===== src/rtl/branch_predictor_pkg.sv =====
// Shared definitions for the branch predictor slice.
// Holds the default address width, the 2-bit counter encodings and the
// helper that sizes the BTB tag field.
package branch_predictor_pkg;

  localparam int XLEN  = 32;
  localparam int CTR_W = 2;

  // Saturating counter states: strongly/weakly not-taken, weakly/strongly taken.
  typedef enum logic [CTR_W-1:0] {
    SNT = 2'b00,
    WNT = 2'b01,
    WT  = 2'b10,
    ST  = 2'b11
  } ctr_t;

  // Tag covers everything above the index and the two ignored byte bits.
  function automatic int tag_width(input int xlen, input int idx_w);
    return xlen - idx_w - 2;
  endfunction

endpackage


===== src/rtl/branch_predictor_sat_counter.sv =====
// bp_sat_counter: next-state function of a 2-bit saturating up/down counter.
// Ports:
//   ctr      - current counter state
//   up       - 1 = count toward ST (taken), 0 = count toward SNT (not taken)
//   ctr_next - next counter state, saturating at SNT and ST
module bp_sat_counter
  import branch_predictor_pkg::*;
(
  input  ctr_t ctr,
  input  logic up,
  output ctr_t ctr_next
);

  always_comb begin
    ctr_next = ctr;
    case (ctr)
      SNT:     ctr_next = up ? WNT : SNT;
      WNT:     ctr_next = up ? WT  : SNT;
      WT:      ctr_next = up ? ST  : WNT;
      ST:      ctr_next = up ? ST  : WT;
      default: ctr_next = ctr;
    endcase
  end

endmodule


===== src/rtl/branch_predictor.sv =====
// branch_predictor: direct-mapped BTB with 2-bit counters plus resolution check.
// Ports:
//   clk, reset                - clock, asynchronous active-high reset
//   fetch_pc                  - PC being fetched (lookup is combinational)
//   predict_hit/taken/target  - prediction for fetch_pc
//   resolve_*                 - outcome of a branch resolving in execute, with
//                               the prediction that travelled alongside it
//   mispredict, redirect_pc   - registered one-cycle redirect request
//   mispredict_count          - saturating mispredict counter
module branch_predictor
  import branch_predictor_pkg::*;
#(
  parameter int XLEN    = branch_predictor_pkg::XLEN,
  parameter int ENTRIES = 16,
  parameter int IDX_W   = $clog2(ENTRIES)
) (
  input  logic            clk,
  input  logic            reset,
  input  logic [XLEN-1:0] fetch_pc,
  output logic            predict_hit,
  output logic            predict_taken,
  output logic [XLEN-1:0] predict_target,
  input  logic            resolve_valid,
  input  logic [XLEN-1:0] resolve_pc,
  input  logic            resolve_taken,
  input  logic [XLEN-1:0] resolve_target,
  input  logic            resolve_pred_taken,
  input  logic [XLEN-1:0] resolve_pred_target,
  output logic            mispredict,
  output logic [XLEN-1:0] redirect_pc,
  output logic [31:0]     mispredict_count
);

  localparam int TAG_W = tag_width(XLEN, IDX_W);

  // Table lives in flops so reset can clear every entry at once.
  logic [ENTRIES-1:0] valid;
  logic [TAG_W-1:0]   tags    [ENTRIES];
  logic [XLEN-1:0]    targets [ENTRIES];
  ctr_t               ctrs    [ENTRIES];

  // ---------------- fetch-side lookup ----------------
  logic [IDX_W-1:0] fetch_idx;
  logic [TAG_W-1:0] fetch_tag;

  assign fetch_idx = fetch_pc[IDX_W+1:2];
  assign fetch_tag = fetch_pc[XLEN-1:IDX_W+2];

  always_comb begin
    predict_hit    = valid[fetch_idx] && (tags[fetch_idx] == fetch_tag);
    predict_taken  = predict_hit && ctrs[fetch_idx][1];
    predict_target = predict_hit ? targets[fetch_idx] : fetch_pc + XLEN'(4);
  end

  // ---------------- resolve-side training ----------------
  logic [IDX_W-1:0] res_idx;
  logic [TAG_W-1:0] res_tag;
  logic             res_hit;
  ctr_t             ctr_next;

  assign res_idx = resolve_pc[IDX_W+1:2];
  assign res_tag = resolve_pc[XLEN-1:IDX_W+2];
  assign res_hit = valid[res_idx] && (tags[res_idx] == res_tag);

  bp_sat_counter u_sat_counter (
    .ctr      (ctrs[res_idx]),
    .up       (resolve_taken),
    .ctr_next (ctr_next)
  );

  // Lookups read the array directly, so a same-cycle update to the same
  // index is only seen after this edge.
  always_ff @(posedge clk or posedge reset) begin
    if (reset) begin
      valid <= '0;
      for (int i = 0; i < ENTRIES; i++) begin
        tags[i]    <= '0;
        targets[i] <= '0;
        ctrs[i]    <= WNT;
      end
    end else if (resolve_valid) begin
      if (res_hit) begin
        ctrs[res_idx] <= ctr_next;
        if (resolve_taken) targets[res_idx] <= resolve_target;
      end else if (resolve_taken) begin
        // Taken miss overwrites whatever alias occupied the slot.
        valid[res_idx]   <= 1'b1;
        tags[res_idx]    <= res_tag;
        targets[res_idx] <= resolve_target;
        ctrs[res_idx]    <= WT;
      end
    end
  end

  // ---------------- mispredict detection ----------------
  logic            misp_now;
  logic [XLEN-1:0] correct_pc;

  assign misp_now = resolve_valid &&
                    ((resolve_pred_taken != resolve_taken) ||
                     (resolve_taken && (resolve_pred_target != resolve_target)));
  assign correct_pc = resolve_taken ? resolve_target : resolve_pc + XLEN'(4);

  // redirect_pc is only meaningful alongside mispredict, so it changes
  // only on mispredicting cycles and otherwise holds.
  always_ff @(posedge clk or posedge reset) begin
    if (reset) begin
      mispredict       <= 1'b0;
      redirect_pc      <= '0;
      mispredict_count <= '0;
    end else begin
      mispredict <= misp_now;
      if (misp_now) begin
        redirect_pc <= correct_pc;
        if (mispredict_count != 32'hFFFF_FFFF)
          mispredict_count <= mispredict_count + 32'd1;
      end
    end
  end

endmodule


===== config.mk =====
export PLATFORM = asap7
export DESIGN_NAME = branch_predictor
export DESIGN_NICKNAME = d
export VERILOG_FILES = /design/src/rtl/branch_predictor_pkg.sv /design/src/rtl/branch_predictor_sat_counter.sv /design/src/rtl/branch_predictor.sv
export SDC_FILE = /design/constraint.sdc
export NUM_CORES = 2
export LEC_CHECK = 0
export BUFFER_PORTS_ARGS = -buffer_cell BUFx3_ASAP7_75t_R
export CORE_ASPECT_RATIO = 0.6
export CORE_MARGIN = 1
export CORE_UTILIZATION = 34
export CORNER = WC
export CTS_CLUSTER_DIAMETER = 15
export DETAILED_ROUTE_END_ITERATION = 10
export HOLD_SLACK_MARGIN = 15.0
export SYNTH_ARGS = -nofsm -noshare
export SYNTH_HDL_FRONTEND = slang
export SYNTH_SLANG_ARGS = --single-unit

===== constraint.sdc =====
# times in ps, capacitances in fF
create_clock -name clk -period 13440 [get_ports clk]
set_input_delay 672 -clock clk [delete_from_list [all_inputs] [get_ports clk]]
set_output_delay 672 -clock clk [all_outputs]
set_load 5 [all_outputs]

# --- Yosys cells after proc, flatten, opt, wreduce, memory -nomap -nowiden ---
# Index checks and enable logic that the tools add are counted.
op_classes:
  add_sub_neg: 3
  multipliers: 0
  div_mod_pow: 0
  n_lt_le_gt_ge: 6
  n_eq_ne: 8
  shifts: 0
  mux: 39
  bitwise: 7
  n_reduce_logical: 14
op_table:
  columns: ["operator", "count"]
  rows:
  - ["bitwise mux 512 bit", 1]
  - ["bitwise mux 416 bit", 1]
  - ["2-to-1 mux 32 bit", 7]
  - ["binary-select mux 26 bit (select 4 bit)", 2]
  - ["2-to-1 mux 26 bit", 5]
  - ["binary-select mux 32 bit (select 4 bit)", 1]
  - ["demux 32 bit (select 4 bit)", 1]
  - ["demux 26 bit (select 4 bit)", 1]
  - ["adder 32 x 3 -> 32 bit (second input constant)", 2]
  - ["== test 26 bit", 2]
  - ["adder 32 x 1 -> 32 bit (second input constant)", 1]
  - ["bitwise mux 32 bit", 1]
  - ["!= test 32 bit", 1]
  - ["!= test 32 bit (second input constant)", 1]
  - ["bitwise OR 16 bit", 2]
  - ["AND 16 bit", 1]
  - ["binary-select mux 2 bit (select 4 bit)", 2]
  - ["NOT 16 bit", 1]
  - ["2-to-1 mux 2 bit", 7]
  - ["greater-or-equal comparator 5 bit (second input constant)", 2]
  - ["< comparator 4 x 5 -> 1 bit (second input constant)", 2]
  - ["NOT 4 -> 5 bit", 2]
  - ["binary-select mux 1 bit (select 4 bit)", 2]
  - ["demux 2 bit (select 4 bit)", 1]
  - ["other kinds (15)", 28]
totals:
  ff_bits: 1041
  latch_bits: 0
  ramBits: 0
  mem_bits_ro: 0
  input_bits: 133
  out_inout_bits: 99
  word_cells: 129
  n_memories: 0

# --- Longest topological paths before layout ---
depth:
  ltp_word: 9
  depth_mapped: 17

# --- By module ---
# A second synthesis with hierarchy kept.
unflattened:
  cells_unflattened: 7006
  area_unflattened_um2: 932.070
by_module_without_submodules:
  columns: ["module", "instances", "cells_per_inst", "area_per_inst_um2", "seq_area_each_um2"]
  rows:
  - ["branch_predictor", 1, 7003, 931.764, 394.622]
  - ["bp_sat_counter", 1, 3, 0.306, 0.000]

# --- Least setup slack after synthesis ---
# Ideal clock, no wire load.
synth_path:
  kind: "input to output"
  startpoint: "in fetch_pc[2]"
  endpoint: "out predict_target[25]"
  arrival_time_ps: 1346.3
  path_slack_ps: 11421.7
  path_stages: 13
  n_path_buf: 3
  path_cell_list: "BUFx3 -> BUFx2 -> BUFx2 -> AND5x1 -> AND4x1 -> AND3x1 -> AND2x2 -> AND3x1 -> AND5x1 -> AND4x1 -> XNOR2x2 -> NAND2x1 -> OA21x2"
synth_between:
  elab_chain_cells: 7
  elab_cells_between_ends: 13
  classes_between: "add/sub (1); eq/ne (1); mux (9); bitwise (1); reduce/logical (1)"
synth_lines:
  columns: ["item", "line_no", "source"]
  rows:
  - ["from (decl)", "branch_predictor.sv:19", "input logic [XLEN-1:0] fetch_pc,"]
  - ["NOT 4 -> 5 bit (implied by the code)", "branch_predictor.sv:50, branch_predictor.sv:52", null]
  - ["binary-select mux 26 bit (select 4 bit)", "branch_predictor.sv:50", "predict_hit = valid[fetch_idx] && (tags[fetch_idx] == fetch_tag);"]
  - ["2-to-1 mux 26 bit (implied by the code) (2 in a row)", "branch_predictor.sv:50", null]
  - ["== test 26 bit", "branch_predictor.sv:50", null]
  - ["logical AND 1 bit", "branch_predictor.sv:50", null]
  - ["2-to-1 mux 32 bit *", "branch_predictor.sv:52", "predict_target = predict_hit ? targets[fetch_idx] : fetch_pc + XLEN'(4);"]
  - ["to (decl)", "branch_predictor.sv:22", "output logic [XLEN-1:0] predict_target,"]
# Every way passes the cells marked *; elsewhere a longest branch is shown, timed or not. The select of a mux whose other input is x is not followed.

==> reports/qor.txt <==
Status - complete, but fails checks
Failing checks - max-slew violations
Clock Latency Late Sink - 147 ps
Diodes inserted - 0
Biggest area consumer among synthesized cells - DFFASRHQNx1
Drt initial violations - 2,223
Synthesized area - 940 um^2
Gate Count Post-Synth - 7,066
Critical path data required time - 12,768 ps
Syn avg cell area - 0.133 um^2
WP data arrival - 2036 ps
TritonCTS Buffers - 55
Core Box Area - 0.00275 mm^2
Worst slew pin tran - 324 ps
Reg clk slew, reported paths - 23 ps
Critical path peak fanout - 88
Layout Skew - 22.0 ps
PortBufs - 231
Most frequent cells in the layout - 1,098 x NAND2x1, 1,041 x DFFASRHQNx1, 1,041 x TIEHIx1
FF-to-FF setup slack - 12,285 ps
Final Hold Slack - 83.3 ps
Drt total wl - 32,000 um
Kind of critical path - in -> out
VDD IR max - 0.000139 V
Min-delay worst type - reg -> reg
Worst-path cell chain - BUFx12, BUFx6f, BUFx5, BUFx2, BUFx5, NAND2x1, OA211x2, OR3x1, AND3x1, NOR2x1, XNOR2x2, OR5x1, OR4x1, BUFx5, OR3x1, OA21x2, BUFx3
Post-Route Setup TNS - 0 ps
Total GRT Usage - 0.124
Tcrit/Tclk final - 0.202
Synth unique cells - 47
Max-Cap Viols - 0
HP Start - ctrs[2]
Async set or reset register ratio after synthesis - 1.00
DRT Pass-1 Iters - 4
Max H-tree Level - 2
Clk sinks - 1,041
DR WL/cell - 3.83 um
Vias in the first global route - 61,474
Final net count - 8,003
Die X - 69.9 um
Most common cell after layout, fill and taps aside - NAND2x1
Max clock buf depth - 3
Fin crit period - 2708 ps
Final Hold Violating Endpoints - 0
GRT Residual Overflow - 0
Share of the synthesized area in the top cell type - 0.420
Largest net degree at the start of global routing - 101
PD cells - 233 mW/mm^2
Final setup violating endpoints - 0
Hold Path Depth - 1
R2R Path End - tags[322]
Initial core utilization - 0.342
DR DRC count - 0
Die area - 0.00299 mm^2
Pleak - 9550 nW
Sequential area share after synthesis - 0.420
Hold worst-path end - ctrs[2]
Max-slew violations - 10
Layout cell share with drive strength beyond 1 - 0.328
RSZ-0062 raised after global routing - no
Flops & latches, synth - 1,041
Fmax - 369 MHz
CTS tree - done
DP Wirelength - 20,200 um
First-pass GRT wire length - 43,800 um
ANT nets after route - 0
Yosys warns - 1
Worst reg2reg startpoint - tags[122]
Via count - 75,885
Layout area overhead - 7.80%
Crit end category - output port
Crit-path max cell delay - 152 ps
Prevailing post-synth register cell - DFFASRHQNx1
Die H - 42.7 um
Ranking of synthesized cells by area - DFFASRHQNx1 42%, OA21x2 11%, NAND2x1 10%, OA211x2 7.3%, OR3x1 5.7%
Max_slew headroom - -0.0124
IO Count - 232
Placer Congestion - 0.624
Placement Rows - 150
CP startpoint kind - input port
Post-CTS Setup Inserts - 0
Critical-path top delay cell - BUFx2
Vias per std cell - 9.07
Worst R2R Path Depth - 12
Clock Tree Root - BUFx16f
# hold bufs at CTS - 0
Most Frequent Cell on Critical Path - BUFx5
CTS resizes - 0
worst max-delay path by stage:
stage	depth (start not counted)	startpoint	to
after floorplan	1	reset	ctrs[0]
after global placement	17	fetch_pc[2]	predict_target[27]
after detailed placement	17	fetch_pc[2]	predict_target[20]
after CTS	17	fetch_pc[2]	predict_target[20]
after global routing	17	fetch_pc[2]	predict_target[20]
final	17	fetch_pc[2]	predict_target[27]
worst max-delay path: cells and delay by family:
family,cells,cell delay (ps)
AO/OA/AOI/OAI,2,96
XOR/XNOR,1,67
buffers and inverters,7,687
AND/OR/NAND/NOR,7,378
registers in the layout, indices dropped and copies added (netlist names):
name              flops
targets             512
tags                416
ctrs                 32
mispredict_count     32
redirect_pc          32
valid                16
mispredict            1
synth_stat cells, types with 22 or more instances:
| library cell | number |
|---|---|
| OA21x2 | 1038 |
| NOR2x1 | 56 |
| AND2x2 | 149 |
| OR3x1 | 614 |
| BUFx3 | 71 |
| OR2x2 | 160 |
| BUFx2 | 581 |
| OA211x2 | 590 |
| AOI21x1 | 94 |
| AND3x1 | 114 |
| DFFASRHQNx1 | 1041 |
| AND4x1 | 31 |
| XOR2x2 | 28 |
| XNOR2x2 | 80 |
| OAI21x1 | 66 |
| OR4x1 | 45 |
| AO22x1 | 28 |
| AO21x1 | 252 |
| NAND2x1 | 1098 |
| INVx1 | 730 |
| OAI22x1 | 22 |
stage by stage:
step | worst slack, ps | total power, mW | std cells | cell area (um^2) | utilization
after floorplan | 6435 | 0.167 | 8106 | 986 | -
after detailed placement | 10763 | 0.171 | 8265 | 983 | 0.358
after CTS | 10760 | 0.235 | 8367 | 1010 | 0.369
after global placement | 10756 | 0.171 | 8265 | 983 | 0.358
final | 10732 | 0.237 | 8367 | 1010 | 0.369
after global routing | 10701 | 0.242 | 8367 | 1010 | 0.369
area by class of cell:
class	count	area (um^2)
fill	12738	1730
multi-input combinational	4626	463
sequential	1041	395
tie	1041	45.5
timing repair buffer	375	34.7
inverter	730	32.3
clock buffer	80	27.4
tap	452	13.2
clock inverter	22	3.51
layer usage:
layer | part of all wire | vias up | routed length, um | GRT usage
M3 | 0.43 | 7501 | 13800 | 0.223
M1 | - | 24367 | - | -
M5 | 0.024 | 42 | 763 | 0.0188
M7 | 0 | - | 0 | 0
M2 | 0.36 | 43448 | 11500 | 0.307
M6 | 0.0040 | 0 | 127 | 0.00373
M4 | 0.18 | 527 | 5820 | 0.0611
cells by family (layout without fill, tap and decap cells):
family                     after synthesis  after routing  synth area share
and+or+nand+nor                       2342           2342             0.223
AOI/OAI and AO/OA                     2174           2174             0.250
buffers and inverters                 1398           1207            0.0884
DFF                                   1041           1041             0.420
xor gates and xnor gates               108            108            0.0184
adders and majority gates                2              2          0.000279
other                                    1           1041         0.0000465
power breakdown:
part / leakage, nW / internal (mW) / switching, mW
combinational: 6160 / 0.0350 / 0.0313
sequential: 2740 / 0.0855 / 0.0110
clock: 649 / 0.0367 / 0.0275
total: 9550 / 0.157 / 0.0698
Power figures use the tool's default switching activity.
